The PDK used here is ASAP7 with modified .lib files: the timing, capacitance and power values were changed, while the .lef, .gds and wire RC files are unchanged. All results below are for the modified .lib, and differ from what the original PDK gives.

**src/rtl/fx_pt_pkg.sv**
```systemverilog
// Shared fixed-point definitions: number-encoding codes and the saturation limit helper
// used by both the adder and the requantiser.
package fx_pt_pkg;

   localparam int FX_UNSIGNED = 0;
   localparam int FX_TWOS     = 1;
   localparam int FX_SIGNMAG  = 2;

   // Largest magnitude representable in a width-bit word of the given encoding and sign.
   function automatic logic [63:0] fx_sat_limit(input int sgn, input int width, input logic neg);
      logic [63:0] half;
      half = 64'd1 << (width - 1);
      if (sgn == FX_UNSIGNED)
         return (64'd1 << width) - 64'd1;
      else if (sgn == FX_TWOS)
         return neg ? half : half - 64'd1;
      else
         return half - 64'd1;
   endfunction

endpackage

```
**src/rtl/fx_pt_requant_if.sv**
```systemverilog
// Handshake bundle for the requantiser: widened sum word in, narrowed operand word plus
// status flags out.
interface fx_pt_requant_if #(
   parameter int WIDTH = 15
);
   logic               in_valid;
   logic               in_ready;
   logic [2*WIDTH:0]   sum;
   logic               out_valid;
   logic               out_ready;
   logic [WIDTH-1:0]   q;
   logic               ovf;
   logic               inexact;

   modport master (
      output in_valid, sum, out_ready,
      input  in_ready, out_valid, q, ovf, inexact
   );

   modport slave (
      input  in_valid, sum, out_ready,
      output in_ready, out_valid, q, ovf, inexact
   );
endinterface

```
**src/rtl/fx_pt_round_sat.sv**
```systemverilog
// Combinational round-to-nearest-even, saturation and re-encoding of a sign/magnitude
// pair into a WIDTH-bit word.
module fx_pt_round_sat
   import fx_pt_pkg::*;
#(
   parameter int SGN   = 2,
   parameter int WIDTH = 15,
   parameter int SHIFT = 14
) (
   input  logic [2*WIDTH:0]  mag,
   input  logic              sign,
   output logic [WIDTH-1:0]  q,
   output logic              ovf,
   output logic              inexact
);
   localparam int MW = 2*WIDTH + 1;
   localparam int KW = MW - SHIFT;
   localparam logic [MW-1:0] STICKY_MASK = (MW'(1) << (SHIFT - 1)) - MW'(1);

   logic [KW-1:0]     kept;
   logic              guard;
   logic              sticky;
   logic              round_up;
   logic [KW:0]       rnd;
   logic [63:0]       limit;
   logic [WIDTH-1:0]  res_mag;

   always_comb begin
      kept     = KW'(mag >> SHIFT);
      guard    = mag[SHIFT-1];
      sticky   = |(mag & STICKY_MASK);
      // Ties go to the even kept value; magnitude rounding is symmetric about zero.
      round_up = guard & (sticky | kept[0]);
      rnd      = {1'b0, kept} + {{KW{1'b0}}, round_up};
      limit    = fx_sat_limit(SGN, WIDTH, sign);

      if (64'(rnd) > limit) begin
         res_mag = WIDTH'(limit);
         ovf     = 1'b1;
         inexact = 1'b0;
      end else begin
         res_mag = WIDTH'(rnd);
         ovf     = 1'b0;
         inexact = guard | sticky;
      end

      q = '0;
      if (res_mag != '0) begin
         if (SGN == FX_TWOS)
            q = sign ? -res_mag : res_mag;
         else if (SGN == FX_UNSIGNED)
            q = res_mag;
         else
            q = {sign, res_mag[WIDTH-2:0]};
      end
   end

endmodule

```
**src/rtl/fx_pt_requant.sv**
```systemverilog
// Two-stage requantiser: decodes a widened sum into sign/magnitude, then rounds,
// saturates and re-encodes into a WIDTH-bit word behind a valid/ready handshake.
module fx_pt_requant
   import fx_pt_pkg::*;
#(
   parameter int SGN      = 2,
   parameter int WIDTH    = 15,
   parameter int IN_FRAC  = 15,
   parameter int OUT_FRAC = 1
) (
   input  logic            clk,
   input  logic            rst_n,
   fx_pt_requant_if.slave  bus
);
   localparam int SHIFT = IN_FRAC - OUT_FRAC;
   localparam int MW    = 2*WIDTH + 1;

   logic              dec_sign;
   logic [MW-1:0]     dec_mag;
   logic              vld_p1;
   logic              sign_p1;
   logic [MW-1:0]     mag_p1;
   logic              ready_p1;
   logic              adv_p2;
   logic              out_valid_p2;
   logic [WIDTH-1:0]  q_p2;
   logic              ovf_p2;
   logic              inexact_p2;
   logic [WIDTH-1:0]  rs_q;
   logic              rs_ovf;
   logic              rs_inexact;

   always_comb begin
      dec_sign = 1'b0;
      dec_mag  = bus.sum;
      if (SGN == FX_TWOS) begin
         dec_sign = bus.sum[MW-1];
         dec_mag  = dec_sign ? -bus.sum : bus.sum;
      end else if (SGN != FX_UNSIGNED) begin
         dec_sign = bus.sum[MW-1];
         dec_mag  = {1'b0, bus.sum[MW-2:0]};
      end
      if (dec_mag == '0)
         dec_sign = 1'b0;
   end

   assign adv_p2   = !out_valid_p2 || bus.out_ready;
   assign ready_p1 = !vld_p1 || adv_p2;

   // Stage 1: decoded sign/magnitude
   always_ff @(posedge clk) begin
      if (bus.in_valid && ready_p1) begin
         sign_p1 <= dec_sign;
         mag_p1  <= dec_mag;
      end
   end

   fx_pt_round_sat #(
      .SGN   (SGN),
      .WIDTH (WIDTH),
      .SHIFT (SHIFT)
   ) u_round_sat (
      .mag     (mag_p1),
      .sign    (sign_p1),
      .q       (rs_q),
      .ovf     (rs_ovf),
      .inexact (rs_inexact)
   );

   // Stage 2: rounded, saturated, encoded result
   always_ff @(posedge clk or negedge rst_n) begin
      if (!rst_n) begin
         vld_p1       <= 1'b0;
         out_valid_p2 <= 1'b0;
         q_p2         <= '0;
         ovf_p2       <= 1'b0;
         inexact_p2   <= 1'b0;
      end else begin
         if (ready_p1)
            vld_p1 <= bus.in_valid;
         if (adv_p2) begin
            out_valid_p2 <= vld_p1;
            if (vld_p1) begin
               q_p2       <= rs_q;
               ovf_p2     <= rs_ovf;
               inexact_p2 <= rs_inexact;
            end
         end
      end
   end

   assign bus.in_ready  = ready_p1;
   assign bus.out_valid = out_valid_p2;
   assign bus.q         = q_p2;
   assign bus.ovf       = ovf_p2;
   assign bus.inexact   = inexact_p2;

endmodule

```
**src/flat_wrapper.sv**
```systemverilog
// flat-port wrapper written by rule: the top's interface ports become plain ports
module fx_pt_requant_flat import fx_pt_pkg::*;
#(
   parameter int SGN      = 2,
   parameter int WIDTH    = 15,
   parameter int IN_FRAC  = 15,
   parameter int OUT_FRAC = 1
)
  (clk, rst_n, bus_in_valid, bus_sum, bus_out_ready, bus_in_ready, bus_out_valid, bus_q, bus_ovf, bus_inexact);
  fx_pt_requant_if #(.WIDTH(WIDTH)) bus_i ();
  input  logic clk;
  input  logic rst_n;
  input wire logic [$bits(bus_i.in_valid)-1:0] bus_in_valid;
  input wire logic [$bits(bus_i.sum)-1:0] bus_sum;
  input wire logic [$bits(bus_i.out_ready)-1:0] bus_out_ready;
  output wire logic [$bits(bus_i.in_ready)-1:0] bus_in_ready;
  output wire logic [$bits(bus_i.out_valid)-1:0] bus_out_valid;
  output wire logic [$bits(bus_i.q)-1:0] bus_q;
  output wire logic [$bits(bus_i.ovf)-1:0] bus_ovf;
  output wire logic [$bits(bus_i.inexact)-1:0] bus_inexact;
  assign bus_i.in_valid = bus_in_valid;
  assign bus_i.sum = bus_sum;
  assign bus_i.out_ready = bus_out_ready;
  assign bus_in_ready = bus_i.in_ready;
  assign bus_out_valid = bus_i.out_valid;
  assign bus_q = bus_i.q;
  assign bus_ovf = bus_i.ovf;
  assign bus_inexact = bus_i.inexact;
  fx_pt_requant #(.SGN(SGN), .WIDTH(WIDTH), .IN_FRAC(IN_FRAC), .OUT_FRAC(OUT_FRAC)) u_core (.clk(clk), .rst_n(rst_n), .bus(bus_i));
endmodule
```
**config.mk**
```make
export PLATFORM = asap7
export DESIGN_NAME = fx_pt_requant_flat
export DESIGN_NICKNAME = d
export VERILOG_FILES = /design/src/rtl/fx_pt_pkg.sv /design/src/rtl/fx_pt_requant_if.sv /design/src/rtl/fx_pt_round_sat.sv /design/src/rtl/fx_pt_requant.sv /design/src/flat_wrapper.sv
export SDC_FILE = /design/constraint.sdc
export NUM_CORES = 1
export LEC_CHECK = 0
export ABC_AREA = 1
export BUFFER_PORTS_ARGS = -buffer_cell BUFx2_ASAP7_75t_R
export CAP_MARGIN = 0
export CORE_ASPECT_RATIO = 1.5
export CORE_MARGIN = 2
export CORE_UTILIZATION = 45
export CORNER = TC
export DETAILED_ROUTE_END_ITERATION = 10
export PLACE_DENSITY = 0.68
export SYNTH_ARGS = -nofsm -noshare
export SYNTH_HDL_FRONTEND = slang
export SYNTH_SLANG_ARGS = --single-unit
export TC_NLDM_LIB_FILES = /design/modified/asap7sc7p5t_AO_RVT_TT_nldm_211120.lib /design/modified/asap7sc7p5t_INVBUF_RVT_TT_nldm_220122.lib /design/modified/asap7sc7p5t_OA_RVT_TT_nldm_211120.lib /design/modified/asap7sc7p5t_SIMPLE_RVT_TT_nldm_211120.lib /design/modified/asap7sc7p5t_SEQ_RVT_TT_nldm_220123.lib
```
**constraint.sdc**
```tcl
# times in ps, capacitances in fF
create_clock -name clk -period 710 [get_ports clk]
set_clock_uncertainty 5 [all_clocks]
set_input_delay 35.5 -clock clk [delete_from_list [all_inputs] [get_ports clk]]
set_output_delay 35.5 -clock clk [all_outputs]
set_load 1 [all_outputs]
```
**asap7_excerpts/config.mk**
```make
# From asap7/config.mk (excerpt)
# The design's config.mk overrides what is set with ?=.
export DONT_USE_CELLS          = *x1p*_ASAP7* *xp*_ASAP7*
export DONT_USE_CELLS          += SDF* ICG*
export IO_PLACER_H             ?= M4
export IO_PLACER_V             ?= M5
export PLACE_DENSITY ?= 0.60
export MIN_ROUTING_LAYER       ?= M2
export MIN_CLK_ROUTING_LAYER   ?= M4
export MAX_ROUTING_LAYER       ?= M7
```
**asap7_excerpts/tech.lef**
```lef
# From asap7/lef/asap7_tech_1x_201209.lef (excerpt)
LAYER M2
  TYPE ROUTING ;
  DIRECTION HORIZONTAL ;
  WIDTH 0.018 ;
  PITCH 0.045 0.036 ;
END M2
LAYER M3
  TYPE ROUTING ;
  DIRECTION VERTICAL ;
  PITCH 0.036 ;
  WIDTH 0.018 ;
END M3
LAYER M4
  TYPE ROUTING ;
  DIRECTION HORIZONTAL ;
  PITCH 0.048 ;
  WIDTH 0.024 ;
END M4
LAYER M5
  TYPE ROUTING ;
  DIRECTION VERTICAL ;
  PITCH 0.048 ;
  WIDTH 0.024 ;
END M5
LAYER M6
  TYPE ROUTING ;
  DIRECTION HORIZONTAL ;
  PITCH 0.064 ;
  WIDTH 0.032 ;
END M6
LAYER M7
  TYPE ROUTING ;
  DIRECTION VERTICAL ;
  PITCH 0.064 ;
  WIDTH 0.032 ;
  TYPE ROUTING ;
  DIRECTION VERTICAL ;
END M7
# From asap7/lef/asap7sc7p5t_28_R_1x_220121a.lef (excerpt)
SITE asap7sc7p5t
  CLASS CORE ;
  SIZE 0.054 BY 0.270 ;
END asap7sc7p5t
```
**asap7_excerpts/setRC.tcl**
```tcl
# From asap7/setRC.tcl (excerpt)
# Resistance in kohm and capacitance in fF, per um of wire. Final timing uses extracted values instead.
set_layer_rc -layer M2 -resistance 4.62311E-02 -capacitance 1.84542E-01
set_layer_rc -layer M3 -resistance 3.63251E-02 -capacitance 1.53955E-01
set_layer_rc -layer M4 -resistance 2.03083E-02 -capacitance 1.89434E-01
set_layer_rc -layer M5 -resistance 1.93005E-02 -capacitance 1.71593E-01
set_layer_rc -layer M6 -resistance 1.18619E-02 -capacitance 1.76146E-01
set_layer_rc -layer M7 -resistance 1.25311E-02 -capacitance 1.47030E-01
set_wire_rc -signal -resistance 3.23151E-02 -capacitance 1.73323E-01
set_wire_rc -clock -resistance 5.13971E-02 -capacitance 1.44549E-01
```
**asap7_excerpts/modified/cells.lib**
```liberty
/* modified .lib: these are not the original PDK's values */
/* Excerpt of the modified library that the flow read. It holds, for a selection of cell families,
   the type with the most instances after synthesis of the first run. Some cells of the worst setup
   path after layout of the first run are included. Some of that path's arcs have their delay table,
   with only the index points near the path's slews and loads. Where several tables fit an arc's
   edges, the slowest sets its delay; tables that set no delay on this path are left out. Further
   tables are examples, with their first few index points only. Units and nominal conditions, the
   same in each file, are given once. Other cells, attributes and tables are omitted. */
/* /design/modified/asap7sc7p5t_AO_RVT_TT_nldm_211120.lib (modified) */
library (asap7sc7p5t_AO_RVT_TT_nldm_211120) {
  delay_model : table_lookup;
  capacitive_load_unit (1,ff);
  leakage_power_unit : "1pW";
  time_unit : "1ps";
  voltage_unit : "1V";
  nom_voltage : 0.7;
  lu_table_template (delay_template_7x7_x1) {
    variable_1 : input_net_transition;
    variable_2 : total_output_net_capacitance;
  }
  cell (AO21x1_ASAP7_75t_R) {
    area : 0.08748;
    leakage_power () {
      value : 140.746;
    }
    pin (Y) {
      direction : output;
      function : "(A1 * A2) + (B)";
      timing () {
        related_pin : "A1";
        timing_sense : positive_unate;
        timing_type : combinational;
        cell_rise (delay_template_7x7_x1) {
          index_1 ("20, 40");
          index_2 ("11.52, 23.04");
          values ( \
            "99.8471, 171.135", \
            "105.285, 176.553" \
          );
        }
      }
    }
    pin (A1) {
      direction : input;
      capacitance : 0.578266;
    }
    pin (A2) {
      direction : input;
      capacitance : 0.592821;
    }
    pin (B) {
      direction : input;
      capacitance : 0.593566;
    }
  }
  cell (AO22x1_ASAP7_75t_R) {
    area : 0.13122;
    pin (Y) {
      direction : output;
      function : "(A1 * A2) + (B1 * B2)";
      timing () {
        related_pin : "B1";
        timing_sense : positive_unate;
        timing_type : combinational;
        when : "(!A1 * A2 * B2)";
        cell_fall (delay_template_7x7_x1) {
          index_1 ("80, 160");
          index_2 ("0.72, 1.44");
          values ( \
            "70.66, 76.1222", \
            "90.9963, 96.9189" \
          );
        }
      }
    }
    pin (A1) {
      direction : input;
      capacitance : 0.388217;
    }
    pin (A2) {
      direction : input;
      capacitance : 0.424919;
    }
    pin (B1) {
      direction : input;
      capacitance : 0.412809;
    }
    pin (B2) {
      direction : input;
      capacitance : 0.44038;
    }
  }
}
/* /design/modified/asap7sc7p5t_INVBUF_RVT_TT_nldm_220122.lib (modified) */
library (asap7sc7p5t_INVBUF_RVT_TT_nldm_211120) {
  lu_table_template (delay_template_7x7_x1) {
    variable_1 : input_net_transition;
    variable_2 : total_output_net_capacitance;
  }
  cell (BUFx2_ASAP7_75t_R) {
    area : 0.0729;
    leakage_power () {
      value : 244.203;
    }
    pin (Y) {
      direction : output;
      function : "A";
      timing () {
        related_pin : "A";
        timing_sense : positive_unate;
        timing_type : combinational;
        cell_rise (delay_template_7x7_x1) {
          index_1 ("5, 10, 20");
          index_2 ("1.44, 2.88, 5.76");
          values ( \
            "22.1094, 26.4382, 34.2385", \
            "24.4303, 28.6681, 36.6114", \
            "28.6479, 32.9143, 40.6803" \
          );
        }
      }
    }
    pin (A) {
      direction : input;
      capacitance : 0.512908;
    }
  }
  cell (INVx1_ASAP7_75t_R) {
    area : 0.04374;
    leakage_power () {
      value : 52.182;
    }
    pin (Y) {
      direction : output;
      function : "!A";
      timing () {
        related_pin : "A";
        timing_sense : negative_unate;
        timing_type : combinational;
        cell_rise (delay_template_7x7_x1) {
          index_1 ("20, 40, 80, 160");
          index_2 ("0.72, 1.44, 2.88");
          values ( \
            "10.8976, 14.3525, 19.8947", \
            "14.7485, 19.4567, 26.5419", \
            "19.8188, 26.4359, 36.4163", \
            "26.8513, 36.0064, 49.8773" \
          );
        }
      }
    }
    pin (A) {
      direction : input;
      capacitance : 0.694319;
    }
  }
}
/* /design/modified/asap7sc7p5t_OA_RVT_TT_nldm_211120.lib (modified) */
library (asap7sc7p5t_OA_RVT_TT_nldm_211120) {
  lu_table_template (delay_template_7x7_x1) {
    variable_1 : input_net_transition;
    variable_2 : total_output_net_capacitance;
  }
  power_lut_template (power_template_7x7_x1) {
    variable_1 : input_transition_time;
    variable_2 : total_output_net_capacitance;
  }
  cell (OA21x2_ASAP7_75t_R) {
    area : 0.10206;
    leakage_power () {
      value : 199.161;
    }
    pin (Y) {
      direction : output;
      function : "(A1 * B) + (A2 * B)";
      timing () {
        related_pin : "A1";
        timing_sense : positive_unate;
        timing_type : combinational;
        cell_rise (delay_template_7x7_x1) {
          index_1 ("5, 10, 20");
          index_2 ("1.44, 2.88");
          values ( \
            "22.5073, 26.4426", \
            "24.1302, 28.0628", \
            "27.6625, 31.5354" \
          );
        }
      }
      internal_power () {
        related_pin : "B";
        when : "(!A1 * A2)";
        rise_power (power_template_7x7_x1) {
          index_1 ("5, 10");
          index_2 ("1.44, 2.88");
          values ( \
            "0.188795, 0.197919", \
            "0.18477, 0.193619" \
          );
        }
      }
    }
    pin (A1) {
      direction : input;
      capacitance : 0.488122;
    }
    pin (A2) {
      direction : input;
      capacitance : 0.514704;
    }
    pin (B) {
      direction : input;
      capacitance : 0.503936;
    }
  }
}
/* /design/modified/asap7sc7p5t_SIMPLE_RVT_TT_nldm_211120.lib (modified) */
library (asap7sc7p5t_SIMPLE_RVT_TT_nldm_211120) {
  lu_table_template (delay_template_7x7_x1) {
    variable_1 : input_net_transition;
    variable_2 : total_output_net_capacitance;
  }
  power_lut_template (power_template_7x7_x1) {
    variable_1 : input_transition_time;
    variable_2 : total_output_net_capacitance;
  }
  cell (AND2x2_ASAP7_75t_R) {
    area : 0.08748;
    leakage_power () {
      value : 185.735;
    }
    pin (Y) {
      direction : output;
      function : "(A * B)";
      timing () {
        related_pin : "A";
        timing_sense : positive_unate;
        timing_type : combinational;
        cell_rise (delay_template_7x7_x1) {
          index_1 ("5, 10");
          index_2 ("1.44, 2.88");
          values ( \
            "28.2551, 33.4653", \
            "30.0164, 35.2109" \
          );
        }
      }
    }
    pin (A) {
      direction : input;
      capacitance : 0.44466;
    }
    pin (B) {
      direction : input;
      capacitance : 0.484216;
    }
  }
  cell (NAND2x1_ASAP7_75t_R) {
    area : 0.08748;
    leakage_power () {
      value : 98.5343;
    }
    pin (Y) {
      direction : output;
      function : "(!A) + (!B)";
      timing () {
        related_pin : "A";
        timing_sense : negative_unate;
        timing_type : combinational;
        cell_rise (delay_template_7x7_x1) {
          index_1 ("5, 10, 20");
          index_2 ("0.72, 1.44");
          values ( \
            "11.9337, 15.3425", \
            "13.9064, 17.4271", \
            "18.1133, 21.5677" \
          );
        }
      }
      internal_power () {
        related_pin : "B";
        rise_power (power_template_7x7_x1) {
          index_1 ("5, 10");
          index_2 ("0.72, 1.44");
          values ( \
            "0.273392, 0.284267", \
            "0.262636, 0.271157" \
          );
        }
      }
    }
    pin (A) {
      direction : input;
      capacitance : 1.0991;
    }
    pin (B) {
      direction : input;
      capacitance : 1.09927;
    }
  }
  cell (NOR2x1_ASAP7_75t_R) {
    area : 0.08748;
    leakage_power () {
      value : 117.35;
    }
    pin (Y) {
      direction : output;
      function : "(!A * !B)";
    }
    pin (A) {
      direction : input;
      capacitance : 0.811102;
    }
    pin (B) {
      direction : input;
      capacitance : 0.823916;
    }
  }
  cell (NOR2x2_ASAP7_75t_R) {
    area : 0.1458;
    pin (Y) {
      direction : output;
      function : "(!A * !B)";
      timing () {
        related_pin : "A";
        timing_sense : negative_unate;
        timing_type : combinational;
        cell_fall (delay_template_7x7_x1) {
          index_1 ("160, 320");
          index_2 ("2.88, 5.76, 11.52");
          values ( \
            "59.5915, 76.7056, 103.509", \
            "80.9206, 103.751, 140.605" \
          );
        }
      }
    }
    pin (A) {
      direction : input;
      capacitance : 1.56394;
    }
    pin (B) {
      direction : input;
      capacitance : 1.66117;
    }
  }
  cell (OR4x1_ASAP7_75t_R) {
    area : 0.10206;
    leakage_power () {
      value : 110.145;
    }
    pin (Y) {
      direction : output;
      function : "(A) + (B) + (C) + (D)";
      timing () {
        related_pin : "A";
        timing_sense : positive_unate;
        timing_type : combinational;
        cell_rise (delay_template_7x7_x1) {
          index_1 ("5, 10");
          index_2 ("0.72, 1.44, 2.88");
          values ( \
            "15.521, 19.0465, 25.743", \
            "17.4701, 20.979, 27.6817" \
          );
        }
      }
    }
    pin (A) {
      direction : input;
      capacitance : 0.506749;
    }
    pin (B) {
      direction : input;
      capacitance : 0.469077;
    }
    pin (C) {
      direction : input;
      capacitance : 0.46561;
    }
    pin (D) {
      direction : input;
      capacitance : 0.482147;
    }
  }
  cell (TIEHIx1_ASAP7_75t_R) {
    area : 0.04374;
    leakage_power () {
      value : 1.46431;
    }
    pin (H) {
      direction : output;
      function : "1";
    }
  }
  cell (XOR2x2_ASAP7_75t_R) {
    area : 0.16038;
    leakage_power () {
      value : 284.761;
    }
    pin (Y) {
      direction : output;
      function : "(A * !B) + (!A * B)";
      timing () {
        related_pin : "A";
        timing_sense : positive_unate;
        timing_type : combinational;
        when : "!B";
        cell_rise (delay_template_7x7_x1) {
          index_1 ("5, 10");
          index_2 ("1.44, 2.88");
          values ( \
            "27.5488, 32.221", \
            "28.9915, 33.6604" \
          );
        }
      }
    }
    pin (A) {
      direction : input;
      capacitance : 0.727461;
    }
    pin (B) {
      direction : input;
      capacitance : 0.767904;
    }
  }
}
/* /design/modified/asap7sc7p5t_SEQ_RVT_TT_nldm_220123.lib (modified) */
library (asap7sc7p5t_SEQ_RVT_TT_nldm_220123) {
  lu_table_template (delay_template_7x7) {
    variable_1 : input_net_transition;
    variable_2 : total_output_net_capacitance;
  }
  power_lut_template (passive_power_template_7x1) {
    variable_1 : input_transition_time;
  }
  cell (DFFASRHQNx1_ASAP7_75t_R) {
    area : 0.37908;
    pin (QN) {
      direction : output;
      function : "IQN";
      timing () {
        related_pin : "CLK";
        timing_sense : non_unate;
        timing_type : rising_edge;
        cell_fall (delay_template_7x7) {
          index_1 ("20, 40, 80");
          index_2 ("1.44, 2.88");
          values ( \
            "88.5037, 101.229", \
            "96.4347, 109.163", \
            "107.94, 120.673" \
          );
        }
      }
    }
    pin (CLK) {
      direction : input;
      capacitance : 0.462899;
    }
    pin (D) {
      direction : input;
      capacitance : 0.561679;
    }
    pin (RESETN) {
      direction : input;
      capacitance : 0.73979;
    }
    pin (SETN) {
      direction : input;
      capacitance : 1.07945;
    }
    ff (IQN,IQNN) {
      clear : "!SETN";
      clocked_on : "CLK";
      next_state : "!D";
      preset : "!RESETN";
    }
  }
  cell (DFFHQNx1_ASAP7_75t_R) {
    area : 0.2916;
    leakage_power () {
      value : 358.39;
    }
    pin (QN) {
      direction : output;
      function : "IQN";
    }
    pin (CLK) {
      direction : input;
      capacitance : 0.474736;
      internal_power () {
        when : "(!D * !QN)";
        fall_power (passive_power_template_7x1) {
          index_1 ("5, 10");
          values ( \
            "0.77468, 0.770047" \
          );
        }
      }
    }
    pin (D) {
      direction : input;
      capacitance : 0.558822;
    }
    ff (IQN,IQNN) {
      clocked_on : "CLK";
      next_state : "!D";
    }
  }
}
```
The following results are with the modified .lib, not the original.
==> Word level (Yosys, flattened, before mapping) <==
Cells that the tools add are included.
W data, S select, Z words.
{ "op_classes": {"n_addsub": 1, "n_lt_le_gt_ge": 1, "mux": 4, "bitwise": 3, "n_reduce_logical": 9} }
{ "ops": {"columns": ["cell", "count"], "rows": [
  ["$logic_not A30 Y1", 1],
  ["$mux W15", 2],
  ["$add A16 B1 Y17", 1],
  ["$gt A17 B14 Y1 const B", 1],
  ["$reduce_bool A15 Y1", 1],
  ["$reduce_or A13 Y1", 1],
  ["$logic_not A1 Y1", 2],
  ["$logic_or A1 B1 Y1", 2],
  ["$mux W1", 2],
  ["$or A1 B1 Y1", 2],
  ["$reduce_and A2 Y1", 1],
  ["$and A1 B1 Y1", 1],
  ["$logic_and A1 B1 Y1", 1]
]} }
{ "word_totals": {"ff_bits": 50, "inputBits": 35, "out_inout_bits": 19, "word_cells": 25} }

==> Depth between registers and ports, before layout <==
Gate-level depths: netlist of the first run.
{ "depth": {"depth_word": 8, "mapped_depth": 11, "depth_no_buf": 11} }

==> By module <==
Synthesis of the first run repeated with hierarchy kept, for this count alone.
{ "hier_totals": {"cells_unflattened": 362, "area_unflattened_um2": 43.915} }
{ "by_module_without_submodules": {"columns": ["mod", "n_inst", "cells_each", "area_per_inst_um2", "seq_area_each_um2"], "rows": [
  ["fx_pt_requant", 1, 246, 32.105, 16.242],
  ["fx_pt_round_sat", 1, 116, 11.810, 0.000]
]} }

==> Least setup slack after synthesis of the first run <==
OpenSTA, ideal clock, no wires.
{ "synth_timing": {"path_kind": "register -> register", "start": "reg u_core.mag_p1[13]", "end": "reg u_core.q_p2[14], in the netlist u_core.bus.q[14]", "setup_ps": 37.3, "t_arrival_ps": 362.2, "t_required_ps": 667.7, "path_slack_ps": 305.6, "path_stages_with_launch": 11, "path_buffers": 0, "period_less_slack_ps": 404.4, "cell_sequence": "DFFHQNx1 -> NOR2x2 -> NAND2x2 -> NOR2x2 -> NAND2x1 -> INVx1 -> OAI22x1 -> NOR2x1 -> NAND3x1 -> OAI21x1 -> NAND2x1"} }
{ "synth_via": {"elab_chain_len": 6} }
{ "synth_lines": {"columns": ["element", "line_no", "rtl"], "rows": [
  ["from (decl)", "fx_pt_requant.sv:22", "logic [MW-1:0] mag_p1;"],
  ["from (signal assigned)", "fx_pt_requant.sv:54", "mag_p1 <= dec_mag;"],
  ["$and A1 B1 Y1 *", "fx_pt_round_sat.sv:33", "round_up = guard & (sticky | kept[0]);"],
  ["$add A16 B1 Y17 *", "fx_pt_round_sat.sv:34", "rnd = {1'b0, kept} + {{KW{1'b0}}, round_up};"],
  ["$gt A17 B14 Y1", "fx_pt_round_sat.sv:37", "if (64'(rnd) > limit) begin"],
  ["$mux W15 *", "fx_pt_round_sat.sv:37", null],
  ["$reduce_bool A15 Y1 *", "fx_pt_round_sat.sv:48", "if (res_mag != '0) begin"],
  ["$mux W15 *", "fx_pt_round_sat.sv:48", null],
  ["to (signal assigned)", "fx_pt_requant.sv:84", "q_p2 <= rs_q;"],
  ["to (decl)", "fx_pt_requant.sv:26", "logic [WIDTH-1:0] q_p2;"]
]} }
Every way passes the cells marked *; elsewhere a longest branch is shown, timed or not.
A chain may end at the register's enable or synchronous reset.

==> Final worst setup path of the first run <==
{ "layout_timing": {"start": "reg u_core.out_valid_p2, in the netlist u_core.bus.out_valid", "end": "reg u_core.q_p2[5], in the netlist u_core.bus.q[5]"} }
{ "layout_via": {"elab_chain_len": 3} }
{ "layout_lines": {"columns": ["element", "line_no", "rtl"], "rows": [
  ["from (decl)", "fx_pt_requant.sv:25", "logic out_valid_p2;"],
  ["from (signal assigned)", "fx_pt_requant.sv:82", "out_valid_p2 <= vld_p1;"],
  ["$logic_not A1 Y1", "fx_pt_requant.sv:47", "assign adv_p2 = !out_valid_p2 || bus.out_ready;"],
  ["$logic_or A1 B1 Y1", "fx_pt_requant.sv:47", null],
  ["$reduce_and A2 Y1 (no source line)", null, null]
]} }
Every way passes these cells.

==> Use of the excerpt's cells after synthesis of the first run <==
{ "synth_cell_usage": {"columns": ["cell_type", "count", "total_area_um2"], "rows": [
  ["INVx1", 48, 2.100],
  ["NAND2x1", 38, 3.324],
  ["DFFHQNx1", 31, 9.040],
  ["OA21x2", 21, 2.143],
  ["DFFASRHQNx1", 19, 7.203],
  ["NOR2x1", 16, 1.400],
  ["AO21x1", 14, 1.225],
  ["AND2x2", 13, 1.137],
  ["XOR2x2", 7, 1.123],
  ["OR4x1", 7, 0.714],
  ["BUFx2", 7, 0.510],
  ["NOR2x2", 4, 0.583],
  ["AO22x1", 1, 0.131],
  ["TIEHIx1", 1, 0.044],
  ["other types (13)", 47, 6.721],
  ["total", 274, 37.398]
]} }

==> Cell delays on the worst setup path of the routed design of the first run <==
Loads are pin plus wire capacitance. Wire resistance can move a delay away from a plain table lookup.
{ "layout_path_start": {"path_kind": "register -> register", "launch_clk_at_ps": 75.6} }
{ "layout_path_arcs": {"columns": ["cell_type", "arc", "edge_in_out", "input_wire_delay_ps", "input_slew_ps", "load_cap_fF", "cell_delay_ps"], "rows": [
  ["DFFASRHQNx1", "CLK->QN", "rise->fall", 0.0, 34.4, 1.70, 96.4],
  ["INVx1", "A->Y", "fall->rise", 0.1, 41.8, 1.95, 22.3],
  ["AO21x1", "A1->Y", "rise->rise", 0.1, 26.3, 14.76, 120.0],
  ["NOR2x2", "A->Y", "rise->fall", 2.6, 219.0, 9.83, 107.8],
  ["AO22x1", "B1->Y", "fall->fall", 0.8, 127.0, 0.72, 82.6],
  ["INVx1", "A->Y", "fall->rise", 0.0, 22.8, 0.68, 11.2]
]} }
{ "layout_path_end": {"t_arrival_ps": 519.6, "t_required_ps": 760.1, "path_slack_ps": 240.5} }

The following results are with the modified .lib, not the original.
==> impl_results.html, run 1 <==
<table>
<tr><th>Metric</th><th>Value</th></tr>
<tr><th colspan="2">Finish</th></tr>
<tr><td>Relative area change from synthesis to final layout</td><td>28.6%</td></tr>
<tr><td># diodes</td><td>0</td></tr>
<tr><td>Fraction of final layout cells with drive strength greater than 1</td><td>41.7%</td></tr>
<tr><td># nets final</td><td>427</td></tr>
<tr><td>Post-Layout Cell Count</td><td>473</td></tr>
<tr><td>Fill cell total of the finished layout</td><td>448</td></tr>
<tr><td>Footprint of the flip-flops and latches</td><td>roughly 16 sq um</td></tr>
<tr><td>Area of combinational cells with multiple inputs</td><td>around 18 sq um</td></tr>
<tr><th colspan="2">Setup path</th></tr>
<tr><td>Startpoint type of the worst setup path</td><td>flip-flop</td></tr>
<tr><td>Required time reported for the critical path endpoint</td><td>~760 ps</td></tr>
<tr><td>Critical-path maximum fanout</td><td>12</td></tr>
<tr><td>Worst-path cell chain</td><td>INVx1 -&gt; AO21x1 -&gt; NOR2x2 -&gt; AO22x1 -&gt; INVx1</td></tr>
<tr><td>Master of the slowest instance on the critical path</td><td>AO21x1</td></tr>
<tr><td>Kind of capture point of the worst setup path</td><td>flip-flop</td></tr>
<tr><td>Arrival time worst endpoint</td><td>520 ps</td></tr>
<tr><td>Crit Path Category</td><td>flip-flop to flip-flop</td></tr>
<tr><td>Cell with the most instances on the worst path</td><td>INVx1</td></tr>
<tr><td>Critical path's largest stage delay</td><td>120 ps</td></tr>
<tr><th colspan="2">Floorplanning</th></tr>
<tr><td>Horizontal die dimension</td><td>11.4 um</td></tr>
<tr><td>Core Footprint</td><td>79.3 sq um</td></tr>
<tr><td>Die Footprint</td><td>174 sq um</td></tr>
<tr><td>Starting density of the core</td><td>approximately 47%</td></tr>
<tr><td>Vertical die dimension</td><td>between 15 and 20 um</td></tr>
<tr><td>Total number of placement rows</td><td>40</td></tr>
<tr><td>IO Pins</td><td>54</td></tr>
<tr><th colspan="2">Route</th></tr>
<tr><td>DR vias/cell</td><td>between 5 and 6</td></tr>
<tr><td>DRC viols</td><td>0</td></tr>
<tr><td>Total M3 wirelength after detailed routing</td><td>between 300 and 400 um</td></tr>
<tr><td>1st-iter DRT viols</td><td>34</td></tr>
<tr><td>Routed length on M2</td><td>249 um</td></tr>
<tr><td>Routed length on M4</td><td>62 um</td></tr>
<tr><td>Post-detailed-routing wire length</td><td>around 700 um</td></tr>
<tr><td>Overall via count from detail_route</td><td>2535</td></tr>
<tr><td>Number of detailed-route iterations in the first pass</td><td>3</td></tr>
<tr><td>Post-detailed-route wirelength per cell</td><td>around 1.5 um</td></tr>
<tr><td>Final ANT Viol Nets</td><td>0</td></tr>
<tr><th colspan="2">Timing</th></tr>
<tr><td>Setup Viol. Count Final</td><td>0</td></tr>
<tr><td>Unrepaired setup endpoints after global routing</td><td>no</td></tr>
<tr><td>Sum of negative setup slack</td><td>0 ps</td></tr>
<tr><td>Hold slack</td><td>between 4 and 5 ps</td></tr>
<tr><td>Slew at the pin with the worst max-slew slack</td><td>219 ps</td></tr>
<tr><td>Final hold vios</td><td>0</td></tr>
<tr><td>Worst slew margin relative to its limit</td><td>31.5%</td></tr>
<tr><td>Share of the cycle needed by the critical path after routing</td><td>66.1%</td></tr>
<tr><td>Peak clock frequency supported by timing</td><td>2130 MHz</td></tr>
<tr><td>Final Max Tran Viols</td><td>0</td></tr>
<tr><td>Final Critical Period</td><td>470 ps</td></tr>
<tr><th colspan="2">Yosys</th></tr>
<tr><td>Netlist cell types</td><td>27</td></tr>
<tr><td>Post-synthesis sequential element count</td><td>50</td></tr>
<tr><td>Simple logic cell fraction of the synthesized area</td><td>26.3%</td></tr>
<tr><td>Arithmetic-cell share of the synthesized area counting full adders, half adders and majority gates</td><td>0%</td></tr>
<tr><td>Post-synth top cells</td><td>INVx1 (48), NAND2x1 (38), DFFHQNx1 (31)</td></tr>
<tr><td>Yosys warning total</td><td>1</td></tr>
<tr><td>Post-Synthesis Mean Instance Area</td><td>0.136 sq um</td></tr>
<tr><td>Top area cells in the synthesized netlist</td><td>DFFHQNx1 (24%), DFFASRHQNx1 (19%), NAND2x1 (8.9%), OA21x2 (5.7%), INVx1 (5.6%)</td></tr>
<tr><td>Cell type with the highest aggregate area in the netlist</td><td>DFFHQNx1</td></tr>
<tr><td>Combinational family with the most area after synthesis</td><td>simple AND/OR/NAND/NOR gates</td></tr>
<tr><td>Leading cell type by number of instances after synthesis</td><td>INVx1</td></tr>
<tr><td>Area fraction in compound gates after synthesis</td><td>20.0%</td></tr>
<tr><td>Xor/xnor share of the synthesized area</td><td>between 3 and 4%</td></tr>
<tr><td>Seq/Total Area, Yosys</td><td>43.4%</td></tr>
<tr><td>Share of async-settable or async-resettable flops after synthesis</td><td>between 30% and 40%</td></tr>
<tr><td>Proportion of netlist area held by the largest area contributor</td><td>24.2%</td></tr>
<tr><td>Prevailing post-synth register cell</td><td>DFFHQNx1</td></tr>
<tr><td>Post-Synthesis Cell Area</td><td>37.4 sq um</td></tr>
<tr><td>Number of instances in the synthesized netlist</td><td>around 270</td></tr>
<tr><th colspan="2">Place</th></tr>
<tr><td>HPWL Detailed</td><td>556 um</td></tr>
<tr><td>Number of placed instances with taps included</td><td>around 420</td></tr>
<tr><td>Total of buffers placed on input and output ports</td><td>53</td></tr>
<tr><td>Final weighted congestion in routability-driven placement</td><td>0.572</td></tr>
<tr><th colspan="2">Run</th></tr>
<tr><td>Count of maximum capacitance violations</td><td>0</td></tr>
<tr><th colspan="2">Clock tree</th></tr>
<tr><td>Number of setup buffers added after CTS</td><td>0</td></tr>
<tr><td>CTS tree</td><td>done</td></tr>
<tr><td>H-tree level count</td><td>2</td></tr>
<tr><td>Num Clock Sinks</td><td>50</td></tr>
<tr><td>PostCTS Resize Cnt</td><td>0</td></tr>
<tr><td>Maximum clock path buffer count</td><td>2</td></tr>
<tr><td>Worst skew pair latency</td><td>77 ps</td></tr>
<tr><td>Clock-pin transition on the worst setup and hold timing paths</td><td>37 ps</td></tr>
<tr><td>CTS Buf Count</td><td>5</td></tr>
<tr><td>Root Driver</td><td>BUFx4</td></tr>
<tr><th colspan="2">Pwr</th></tr>
<tr><td>Power per cell area</td><td>5320 nW/um^2</td></tr>
<tr><td>Leakage power summed over all cells</td><td>just under 0.05 uW</td></tr>
<tr><td>Peak supply drop</td><td>0.00174 V</td></tr>
<tr><th colspan="2">Global route</th></tr>
<tr><td>Maximum number of pins on one net before global-route repair</td><td>50</td></tr>
<tr><td>Overall fraction of global-route tracks in use</td><td>under 10%</td></tr>
<tr><td>Total gr overflow</td><td>0</td></tr>
<tr><td>Vias in the first global route</td><td>between 2000 and 3000</td></tr>
<tr><td>First-pass GRT wire length</td><td>1.16 mm</td></tr>
<tr><th colspan="2">Outcome</th></tr>
<tr><td>Outcome</td><td>complete, no violations</td></tr>
<tr><th colspan="2">Worst hold path</th></tr>
<tr><td>Path class of the lowest-slack min-delay path</td><td>input port to flip-flop</td></tr>
</table>
path summary, 6_finish.rpt:
path,startpoint,to,slack [ps],cells past startpoint
setup reg to reg,u_core.bus.out_valid$_DFFE_PN0P_,u_core.bus.q[5]$_DFFE_PN0P_,240,5
min in group asynchronous,rst_n,u_core.bus.q[14]$_DFFE_PN0P_,13,4
hold reg to reg,u_core.sign_p1$_SDFFCE_PP0P_,u_core.sign_p1$_SDFFCE_PP0P_,67,1
hold / removal,bus_sum[17],u_core.mag_p1[17]$_DFFE_PP_,5,3
setup / recovery,u_core.bus.out_valid$_DFFE_PN0P_,u_core.bus.q[5]$_DFFE_PN0P_,240,5
max in group asynchronous,rst_n,u_core.bus.out_valid$_DFFE_PN0P_,652,4
metal layers:
| metal | vias to the layer above | global-route usage (%) | part of all wire [%] |
|---|---|---|---|
| M1 | 1095 | - | - |
| M2 | 1317 | 8.80 | 36 |
| M3 | 98 | 11.0 | 51 |
| M4 | 25 | 2.77 | 8.9 |
| M5 | 0 | 1.80 | 4.3 |
| M6 | 0 | 0 | 0 |
| M7 | - | 0 | 0 |
worst max-delay path, delay by kind of cell (launching register included):
kind | cells | cell delay, ps
buffers and inverters | 2 | 33
AO/OA/AOI/OAI | 2 | 203
AND/OR/NAND/NOR | 1 | 108
flip-flops | 1 | 96
cell type report:
cell class	instances	area share, %
Sequential cell	50	33.8
Clock buffer	6	1.30
Tie cell	19	1.73
Tap cell	80	4.85
Timing Repair Buffer	100	15.2
Multi-Input combinational cell	167	38.4
Clock inverter	2	0.303
Inverter	49	4.52
flip-flops by register name (all words and copies together), names as in the netlist:
signal	cells
u_core.mag_p1	30
u_core.bus.q	15
u_core.bus.inexact	1
u_core.bus.out_valid	1
u_core.bus.ovf	1
u_core.sign_p1	1
u_core.vld_p1	1
report_power, final:
| part | switching (uW) | internal (uW) | total (uW) |
|---|---|---|---|
| sequential | 9.90 | 129 | 138 |
| clock | 26.8 | 21.7 | 48.5 |
| combinational | 29.6 | 39.2 | 68.8 |
| total | 66.3 | 189 | 256 |
through the flow:
| step | total power [uW] | instance area [sq um] | util (%) | worst slack [ps] |
|---|---|---|---|---|
| after detailed placement | 207 | 43.9 | 55.3 | 241 |
| after global routing | 264 | 48.1 | 60.6 | 223 |
| after CTS | 257 | 48.0 | 60.5 | 236 |
| after global placement | 206 | 43.9 | 55.3 | 252 |
| after floorplan | 192 | 38.2 | - | 306 |
| final | 256 | 48.1 | 60.6 | 240 |
cells by family (layout without fill, tap and decap cells):
family / Yosys count / in the layout
and+or+nand+nor: 95 / 95
AOI/OAI and AO/OA: 65 / 65
buffers and inverters: 56 / 157
DFF: 50 / 50
xor gates and xnor gates: 7 / 7
other: 1 / 19
cells in the final DEF (no fill, tap or decap):
master / Yosys / layout
OR5x1: 2 / 2
INVx1: 48 / 47
BUFx2: 7 / 100
OAI21x1: 12 / 12
AND2x2: 13 / 13
OR4x1: 7 / 7
NAND3x2: 2 / 2
TIEHIx1: 1 / 19
XOR2x2: 7 / 7
NOR3x1: 3 / 3
AOI21x1: 1 / 1
INVx3: 0 / 2
DFFASRHQNx1: 19 / 19
INVx2: 1 / 2
AOI22x1: 7 / 7
NAND3x1: 6 / 6
OR3x1: 3 / 3
NOR2x1: 16 / 16
NOR2x2: 4 / 4
BUFx4f: 0 / 1
BUFx4: 0 / 5
AO22x1: 1 / 1
OA31x2: 2 / 2
OA21x2: 21 / 21
AO21x1: 14 / 14
DFFHQNx1: 31 / 31
OAI22x1: 3 / 3
OA22x2: 4 / 4
NAND2x2: 1 / 1
NAND2x1: 38 / 38
repair_timing:
action | CTS | global route
hold endpoints to repair | 41 | 1
setup endpoints to repair | 0 | 0
hold buffers | 46 | 1
Note: power is estimated with default switching activity, not from simulation.
==> inputs of run 2 (changes only) <==
Settings changed: ABC_AREA 1 to 0, PLACE_DENSITY 0.68 to 0.71.
Clock period 710 ps to 410 ps, I/O delays scaled along.
The following results are with the modified .lib, not the original.
==> impl_results.html, run 2 <==
<table>
<tr><th>Metric</th><th>Value</th></tr>
<tr><th colspan="2">Route</th></tr>
<tr><td>Overall via count from detail_route</td><td>2546 (+0.43%)</td></tr>
<tr><td>Post-detailed-routing wire length</td><td>702 um (+0.86%)</td></tr>
<tr><td>Number of detailed-route iterations in the first pass</td><td>3 (unchanged)</td></tr>
<tr><td>DR vias/cell</td><td>5.48 (+2.2%)</td></tr>
<tr><td>DRC viols</td><td>0 (unchanged)</td></tr>
<tr><td>1st-iter DRT viols</td><td>44 (+29%)</td></tr>
<tr><td>Final ANT Viol Nets</td><td>0 (unchanged)</td></tr>
<tr><td>Post-detailed-route wirelength per cell</td><td>1.51 um (+2.6%)</td></tr>
<tr><th colspan="2">Finish</th></tr>
<tr><td>Leading cell type in the layout, fill and taps excluded</td><td>BUFx2</td></tr>
<tr><td>Largest Register</td><td>u_core.mag_p1</td></tr>
<tr><td>Post-route core utilization</td><td>65.4% (+4.7 points)</td></tr>
<tr><td># nets final</td><td>423 (-0.94%)</td></tr>
<tr><td>Fraction of final layout cells with drive strength greater than 1</td><td>44.2% (+2.5 points)</td></tr>
<tr><td>Top library cells by usage in the layout, fill and taps aside</td><td>BUFx2 (133), AO21x1 (31), DFFHQNx1 (31)</td></tr>
<tr><td># diodes</td><td>0 (unchanged)</td></tr>
<tr><td>Number of flip-flops in the largest register</td><td>30 (unchanged)</td></tr>
<tr><td>Relative area change from synthesis to final layout</td><td>39.0%</td></tr>
<tr><td>Post-route cell area</td><td>46.7 sq um (-2.9%)</td></tr>
<tr><th colspan="2">Outcome</th></tr>
<tr><td>Outcome</td><td>complete, no violations</td></tr>
<tr><th colspan="2">Global route</th></tr>
<tr><td>Vias in the first global route</td><td>2597 (+3.0%)</td></tr>
<tr><td>Total gr overflow</td><td>0 (unchanged)</td></tr>
<tr><td>Overall fraction of global-route tracks in use</td><td>5.41% (+0.39 points)</td></tr>
<tr><td>Maximum number of pins on one net before global-route repair</td><td>37 (-26%)</td></tr>
<tr><td>First-pass GRT wire length</td><td>1.16 mm (+0.17%)</td></tr>
<tr><th colspan="2">Timing</th></tr>
<tr><td>Setup Viol. Count Final</td><td>0 (unchanged)</td></tr>
<tr><td>Hold slack</td><td>3.52 ps (-1.24 ps)</td></tr>
<tr><td>Share of the cycle needed by the critical path after routing</td><td>96.5% (+30 points)</td></tr>
<tr><td>Worst-case setup margin in the final layout</td><td>14.4 ps (-226 ps)</td></tr>
<tr><td>Final Max Tran Viols</td><td>0 (unchanged)</td></tr>
<tr><td>Worst slew margin relative to its limit</td><td>67.8% (+36 points)</td></tr>
<tr><td>Final Critical Period</td><td>396 ps (-73.9 ps)</td></tr>
<tr><td>Peak clock frequency supported by timing</td><td>2530 MHz (+19%)</td></tr>
<tr><td>Final hold vios</td><td>0 (unchanged)</td></tr>
<tr><td>Unrepaired setup endpoints after global routing</td><td>no</td></tr>
<tr><td>Sum of negative setup slack</td><td>0 ps (unchanged)</td></tr>
<tr><td>Slew at the pin with the worst max-slew slack</td><td>103 ps (-116 ps)</td></tr>
<tr><th colspan="2">Yosys</th></tr>
<tr><td>Share of async-settable or async-resettable flops after synthesis</td><td>38.0% (unchanged)</td></tr>
<tr><td>Number of instances in the synthesized netlist</td><td>234 (-15%)</td></tr>
<tr><td>Proportion of netlist area held by the largest area contributor</td><td>26.9% (+2.7 points)</td></tr>
<tr><td>Post-Synthesis Cell Area</td><td>33.6 sq um (-10%)</td></tr>
<tr><td>Top area cells in the synthesized netlist</td><td>DFFHQNx1 (27%), DFFASRHQNx1 (21%), AO21x1 (8.1%), NOR2x1 (7.8%), AOI22x1 (4.8%)</td></tr>
<tr><td>Post-synth top cells</td><td>AO21x1 (31), DFFHQNx1 (31), NOR2x1 (30)</td></tr>
<tr><td>Post-synthesis sequential element count</td><td>50 (unchanged)</td></tr>
<tr><td>Prevailing post-synth register cell</td><td>DFFHQNx1</td></tr>
<tr><td>Post-Synthesis Mean Instance Area</td><td>0.144 sq um (+5.2%)</td></tr>
<tr><td>Yosys warning total</td><td>1 (unchanged)</td></tr>
<tr><td>Seq/Total Area, Yosys</td><td>48.3% (+4.9 points)</td></tr>
<tr><td>Netlist cell types</td><td>29 (+7.4%)</td></tr>
<tr><td>Cell type with the highest aggregate area in the netlist</td><td>DFFHQNx1</td></tr>
<tr><th colspan="2">Worst hold path</th></tr>
<tr><td>Path class of the lowest-slack min-delay path</td><td>input port to flip-flop</td></tr>
<tr><th colspan="2">Pwr</th></tr>
<tr><td>Power per cell area</td><td>9580 nW/um^2 (+80%)</td></tr>
<tr><td>Fraction of power spent switching nets</td><td>25.5% (-0.45 points)</td></tr>
<tr><td>Share of total power in the clock network</td><td>15.5% (-3.5 points)</td></tr>
<tr><td>Leakage power summed over all cells</td><td>0.0516 uW (+4.0%)</td></tr>
<tr><td>Power share of the combinational group</td><td>29.1% (+2.2 points)</td></tr>
<tr><td>Peak supply drop</td><td>0.00268 V (+54%)</td></tr>
<tr><td>Internal power of the cells</td><td>333 uW (+76%)</td></tr>
<tr><td>Sequential fraction of design power</td><td>55.4% (+1.2 points)</td></tr>
<tr><td>Switching power summed over all nets</td><td>114 uW (+72%)</td></tr>
<tr><th colspan="2">Clock tree</th></tr>
<tr><td>PostCTS Resize Cnt</td><td>0 (unchanged)</td></tr>
<tr><td>CTS Buf Count</td><td>5 (unchanged)</td></tr>
<tr><td>H-tree level count</td><td>2 (unchanged)</td></tr>
<tr><td>Maximum clock path buffer count</td><td>2 (unchanged)</td></tr>
<tr><td>CTS tree</td><td>done</td></tr>
<tr><td>Worst skew pair latency</td><td>77 ps (about the same)</td></tr>
<tr><td>Cts hold-fix bufs</td><td>72 (+57%)</td></tr>
<tr><td>Root Driver</td><td>BUFx2</td></tr>
<tr><td>Num Clock Sinks</td><td>50 (unchanged)</td></tr>
<tr><td>Clock-pin transition on the worst setup and hold timing paths</td><td>62 ps (+25 ps)</td></tr>
<tr><td>Number of setup buffers added after CTS</td><td>0 (unchanged)</td></tr>
<tr><th colspan="2">Place</th></tr>
<tr><td>DP Area</td><td>40.6 sq um (-7.4%)</td></tr>
<tr><td>Total of buffers placed on input and output ports</td><td>53 (unchanged)</td></tr>
<tr><td>Pre-CTS worst setup slack</td><td>29.7 ps (-211 ps)</td></tr>
<tr><td>Final weighted congestion in routability-driven placement</td><td>0.557 (-2.7%)</td></tr>
<tr><td>HPWL Detailed</td><td>536 um (-3.5%)</td></tr>
<tr><th colspan="2">Setup path</th></tr>
<tr><td>Critical-path maximum fanout</td><td>15 (+3)</td></tr>
<tr><td>Crit Path Category</td><td>flip-flop to flip-flop</td></tr>
<tr><td>Startpoint type of the worst setup path</td><td>flip-flop</td></tr>
<tr><td>Required time reported for the critical path endpoint</td><td>463 ps (-297 ps)</td></tr>
<tr><td>Arrival time worst endpoint</td><td>449 ps (-71 ps)</td></tr>
<tr><td>Kind of capture point of the worst setup path</td><td>flip-flop</td></tr>
<tr><th colspan="2">Floorplanning</th></tr>
<tr><td>Total number of placement rows</td><td>38 (-5.0%)</td></tr>
<tr><td>Starting density of the core</td><td>47.0% (-0.13 points)</td></tr>
<tr><td>Horizontal die dimension</td><td>11.1 um (-3.4%)</td></tr>
<tr><td>Vertical die dimension</td><td>14.6 um (-3.8%)</td></tr>
<tr><td>IO Pins</td><td>54 (unchanged)</td></tr>
<tr><td>Die Footprint</td><td>161 sq um (-7.1%)</td></tr>
<tr><td>Core Footprint</td><td>71.5 sq um (-9.9%)</td></tr>
<tr><th colspan="2">Run</th></tr>
<tr><td>Count of maximum capacitance violations</td><td>0 (unchanged)</td></tr>
</table>
## run 2: changes by cell type in the layout (fill, tap and decap cells not counted), moves of 12 or more
cell,change
BUFx3,+12
OA21x2,-18
AO21x1,+17
BUFx2,+33
AND2x2,-12
NAND2x1,-29
INVx1,-22
NOR2x1,+14
## run 2: power by group through the flow
stage | Combinational (uW) | Sequential (uW) | Clock [uW]
2_1_floorplan | 79.3 | 257 | 0
6_report | 130 | 248 | 69.3
3_3_place_gp | 116 | 256 | 0
4_1_cts | 130 | 248 | 70.4
5_1_grt | 137 | 250 | 73.2
3_5_place_dp | 116 | 256 | 0
## run 2: path summary, 6_finish.rpt
kind | slack, ps | depth (start not counted) | endpoint | from
min | 4 | 4 | u_core.mag_p1[0]$_DFFE_PP_ | bus_sum[0]
max reg2reg | 14 | 6 | u_core.bus.q[0]$_DFFE_PN0P_ | u_core.mag_p1[15]$_DFFE_PP_
min in group asynchronous | 13 | 5 | u_core.bus.q[5]$_DFFE_PN0P_ | rst_n
max | 14 | 6 | u_core.bus.q[0]$_DFFE_PN0P_ | u_core.mag_p1[15]$_DFFE_PP_
max in group asynchronous | 350 | 5 | u_core.bus.q[9]$_DFFE_PN0P_ | rst_n
min reg2reg | 75 | 1 | u_core.bus.q[14]$_DFFE_PN0P_ | u_core.bus.q[14]$_DFFE_PN0P_
## run 2: cell type report
type	instances	area (sq um)
inverters	25	1.09
tie cells	19	0.831
clock buffers	5	0.365
clock inverters	3	0.248
flip-flops and latches	50	16.2
repair buffers	141	10.5
fillers	392	24.8
well taps	76	2.22
multi-input cells	146	15.2
## run 2: critical path, stage by stage (launching register included)
cell and delay (ps):
DFFHQNx1 91, OR5x1 77, OR2x2 46, OA211x2 40, AND2x4 49, AO32x1 57
INVx1 10
## run 2: cells by family (layout without fill, tap and decap cells)
logic type	count (synthesis)	in the layout	synth area share, %
AND/OR/NAND/NOR	78	78	22.1
XOR/XNOR	9	9	4.34
flip-flops	50	50	48.3
AO/OA/AOI/OAI	59	59	18.7
other	1	19	0.130
buffers and inverters	37	174	6.33
## run 2: metrics by stage
stage / instances / total power, uW
floorplan: 252 / 336
global placement: 382 / 371
detailed placement: 382 / 372
CTS: 462 / 449
global route: 465 / 460
finish: 465 / 447
## run 2: layer usage
metal	up-vias	track usage, %	routed length [um]
M1	1084	-	-
M2	1318	9.55	240
M6	0	0	0
M4	35	2.00	51
M7	-	0	0
M5	0	2.73	42
M3	109	12.0	367
==> inputs of run 3 (changes only) <==
Settings changed: CORE_ASPECT_RATIO 1.5 to unset, CORE_MARGIN 2 to unset, CTS_BUF_LIST set to BUFx16f_ASAP7_75t_R.
The following results are with the modified .lib, not the original.
==> impl_results.html, run 3 (synthesized netlist as in run 2, its figures left out) <==
<table>
<tr><th>Metric</th><th>Value</th></tr>
<tr><th colspan="2">Outcome</th></tr>
<tr><td>Outcome</td><td>complete, no violations</td></tr>
<tr><th colspan="2">Route</th></tr>
<tr><td>Overall via count from detail_route</td><td>2389 (-6.2%)</td></tr>
<tr><td>DR vias/cell</td><td>5.83 (+6.4%)</td></tr>
<tr><td>1st-iter DRT viols</td><td>33 (-25%)</td></tr>
<tr><td>Post-detailed-routing wire length</td><td>613 um (-13%)</td></tr>
<tr><td>Number of detailed-route iterations in the first pass</td><td>2 (-1)</td></tr>
<tr><td>DRC viols</td><td>0 (unchanged)</td></tr>
<tr><td>Post-detailed-route wirelength per cell</td><td>1.50 um (-0.96%)</td></tr>
<tr><td>Final ANT Viol Nets</td><td>0 (unchanged)</td></tr>
<tr><th colspan="2">Place</th></tr>
<tr><td>Number of placed instances with taps included</td><td>369 (-3.4%)</td></tr>
<tr><td>Final weighted congestion in routability-driven placement</td><td>0.532 (-4.5%)</td></tr>
<tr><td>HPWL Detailed</td><td>472 um (-12%)</td></tr>
<tr><td>Total of buffers placed on input and output ports</td><td>53 (unchanged)</td></tr>
<tr><th colspan="2">Setup path</th></tr>
<tr><td>Startpoint type of the worst setup path</td><td>flip-flop</td></tr>
<tr><td>Kind of capture point of the worst setup path</td><td>flip-flop</td></tr>
<tr><td>Master of the slowest instance on the critical path</td><td>OR5x1</td></tr>
<tr><td>Required time reported for the critical path endpoint</td><td>435 ps (-28 ps)</td></tr>
<tr><td>Arrival time worst endpoint</td><td>412 ps (-36 ps)</td></tr>
<tr><td>Worst-path cell chain</td><td>OR5x1 -&gt; OR2x2 -&gt; OA211x2 -&gt; AND2x4 -&gt; AO32x1 -&gt; INVx1</td></tr>
<tr><td>Critical path's largest stage delay</td><td>79 ps (-13 ps)</td></tr>
<tr><td>Crit Path Category</td><td>flip-flop to flip-flop</td></tr>
<tr><td>Critical-path maximum fanout</td><td>15 (unchanged)</td></tr>
<tr><th colspan="2">Finish</th></tr>
<tr><td># diodes</td><td>0 (unchanged)</td></tr>
<tr><td>Footprint of the flip-flops and latches</td><td>16.2 sq um (unchanged)</td></tr>
<tr><td>Leading cell type in the layout, fill and taps excluded</td><td>BUFx2</td></tr>
<tr><td>Number of flip-flops in the largest register</td><td>30 (unchanged)</td></tr>
<tr><td>Top library cells by usage in the layout, fill and taps aside</td><td>BUFx2 (86), AO21x1 (31), DFFHQNx1 (31)</td></tr>
<tr><td>Largest Register</td><td>u_core.mag_p1</td></tr>
<tr><td># nets final</td><td>382 (-9.7%)</td></tr>
<tr><td>Fill cell total of the finished layout</td><td>369 (-5.9%)</td></tr>
<tr><td>Relative area change from synthesis to final layout</td><td>33.5%</td></tr>
<tr><td>Post-Layout Cell Count</td><td>410 (-12%)</td></tr>
<tr><td>Area of combinational cells with multiple inputs</td><td>15.2 sq um (unchanged)</td></tr>
<tr><td>Fraction of final layout cells with drive strength greater than 1</td><td>37.6% (-6.6 points)</td></tr>
<tr><th colspan="2">Clock tree</th></tr>
<tr><td>Number of setup buffers added after CTS</td><td>0 (unchanged)</td></tr>
<tr><td>Clock-pin transition on the worst setup and hold timing paths</td><td>18 ps (-44 ps)</td></tr>
<tr><td>Root Driver</td><td>BUFx16f</td></tr>
<tr><td>PostCTS Resize Cnt</td><td>0 (unchanged)</td></tr>
<tr><td>CTS tree</td><td>done</td></tr>
<tr><td>Worst skew pair latency</td><td>55 ps (-22 ps)</td></tr>
<tr><td>CTS Buf Count</td><td>5 (unchanged)</td></tr>
<tr><td>H-tree level count</td><td>2 (unchanged)</td></tr>
<tr><td>Num Clock Sinks</td><td>50 (unchanged)</td></tr>
<tr><td>Maximum clock path buffer count</td><td>2 (unchanged)</td></tr>
<tr><th colspan="2">Timing</th></tr>
<tr><td>Final Critical Period</td><td>388 ps (-7.91 ps)</td></tr>
<tr><td>Sum of negative setup slack</td><td>0 ps (unchanged)</td></tr>
<tr><td>Final hold vios</td><td>0 (unchanged)</td></tr>
<tr><td>Slew at the pin with the worst max-slew slack</td><td>102 ps (-0.717 ps)</td></tr>
<tr><td>Unrepaired setup endpoints after global routing</td><td>no</td></tr>
<tr><td>Worst slew margin relative to its limit</td><td>68.0% (+0.22 points)</td></tr>
<tr><td>Final Max Tran Viols</td><td>0 (unchanged)</td></tr>
<tr><td>Setup Viol. Count Final</td><td>0 (unchanged)</td></tr>
<tr><td>Share of the cycle needed by the critical path after routing</td><td>94.6% (-1.9 points)</td></tr>
<tr><td>Peak clock frequency supported by timing</td><td>2580 MHz (+2.0%)</td></tr>
<tr><th colspan="2">Run</th></tr>
<tr><td>Count of maximum capacitance violations</td><td>0 (unchanged)</td></tr>
<tr><th colspan="2">Floorplanning</th></tr>
<tr><td>Die Footprint</td><td>113 sq um (-30%)</td></tr>
<tr><td>IO Pins</td><td>54 (unchanged)</td></tr>
<tr><td>Horizontal die dimension</td><td>10.6 um (-3.8%)</td></tr>
<tr><td>Starting density of the core</td><td>46.8% (-0.26 points)</td></tr>
<tr><td>Total number of placement rows</td><td>31 (-18%)</td></tr>
<tr><td>Vertical die dimension</td><td>10.6 um (-27%)</td></tr>
<tr><td>Core Footprint</td><td>71.9 sq um (+0.55%)</td></tr>
<tr><th colspan="2">Global route</th></tr>
<tr><td>First-pass GRT wire length</td><td>1.02 mm (-12%)</td></tr>
<tr><td>Maximum number of pins on one net before global-route repair</td><td>32 (-14%)</td></tr>
<tr><td>Total gr overflow</td><td>0 (unchanged)</td></tr>
<tr><td>Vias in the first global route</td><td>2426 (-6.6%)</td></tr>
<tr><td>Overall fraction of global-route tracks in use</td><td>7.03% (+1.6 points)</td></tr>
<tr><th colspan="2">Pwr</th></tr>
<tr><td>Peak supply drop</td><td>0.00348 V (+30%)</td></tr>
<tr><td>Power per cell area</td><td>12600 nW/um^2 (+32%)</td></tr>
<tr><td>Leakage power summed over all cells</td><td>0.0516 uW (about the same)</td></tr>
<tr><th colspan="2">Worst hold path</th></tr>
<tr><td>Path class of the lowest-slack min-delay path</td><td>input port to async pin</td></tr>
</table>
==> run 3: cell count changes in the layout (fill, tap and decap cells not counted) <==
cell / previous run / this run
INVx3: 0 / 1
BUFx16f: 0 / 6
INVx5: 1 / 0
BUFx6f: 1 / 2
BUFx2: 133 / 86
INVx2: 1 / 0
==> run 3: worst max-delay path: cells and delay by family, from the launching register on <==
family	cells	cell delay, ps
AND/OR/NAND/NOR	3	174
buffers and inverters	1	10
AO/OA/AOI/OAI	2	97
flip-flops	1	74
==> run 3: worst paths after layout <==
path                                                          to                         start  cells after the start  slack (ps)
worst min register to register      u_core.bus.q[14]$_DFFE_PN0P_  u_core.bus.q[14]$_DFFE_PN0P_                      1          75
worst max-delay path                 u_core.bus.q[0]$_DFFE_PN0P_   u_core.mag_p1[17]$_DFFE_PP_                      6          22
min in group clk                       u_core.vld_p1$_DFFE_PN0P_                  bus_in_valid                      4           8
max in group asynchronous            u_core.bus.q[4]$_DFFE_PN0P_                         rst_n                      3         361
worst max register to register       u_core.bus.q[0]$_DFFE_PN0P_   u_core.mag_p1[17]$_DFFE_PP_                      6          22
worst min-delay path            u_core.bus.out_valid$_DFFE_PN0P_                         rst_n                      3           7
==> run 3: area by class of cell <==
type | instances | area share (%)
clock buffers | 6 | 4.29
clock inverters | 2 | 0.357
inverters | 25 | 2.44
multi-input cells | 146 | 33.9
flip-flops and latches | 50 | 36.2
well taps | 62 | 4.03
tie cells | 19 | 1.85
repair buffers | 100 | 17.0
==> run 3: metrics by stage <==
stage / utilization (%) / worst slack, ps / total power [uW] / hold slack [ps] / cell area (sq um)
final: 62.4 / 22.3 / 565 / 7.02 / 44.9
after detailed placement: 56.2 / 31.1 / 373 / 27.4 / 40.4
after floorplan: - / 16.4 / 336 / -14.1 / 34.4
after global routing: 62.4 / 14.3 / 579 / 7.62 / 44.9
after CTS: 62.2 / 27.2 / 568 / 0.912 / 44.7
after global placement: 56.2 / 33.7 / 372 / 27.1 / 40.4
==> run 3: per-layer routing <==
layer  GRT usage (%)  up-vias  wire length (um)
M7                 0        -                 0
M6                 0        0                 0
M5              2.25        0                23
M4              3.61       27                60
M3              13.4      107               283
M2              15.3     1253               244
M1                 -     1002                 -
==> run 3: repair_timing <==
item | in CTS | in global routing
endpoints found under the hold margin | 47 | 2
hold buffers | 31 | 2
setup endpoints to repair | 0 | 0
==> run 3: power breakdown <==
group	total [uW]	internal (uW)	switching, uW
clock	192	135	56.7
combinational	123	76.2	47.1
sequential	250	233	17.2
total	565	444	121
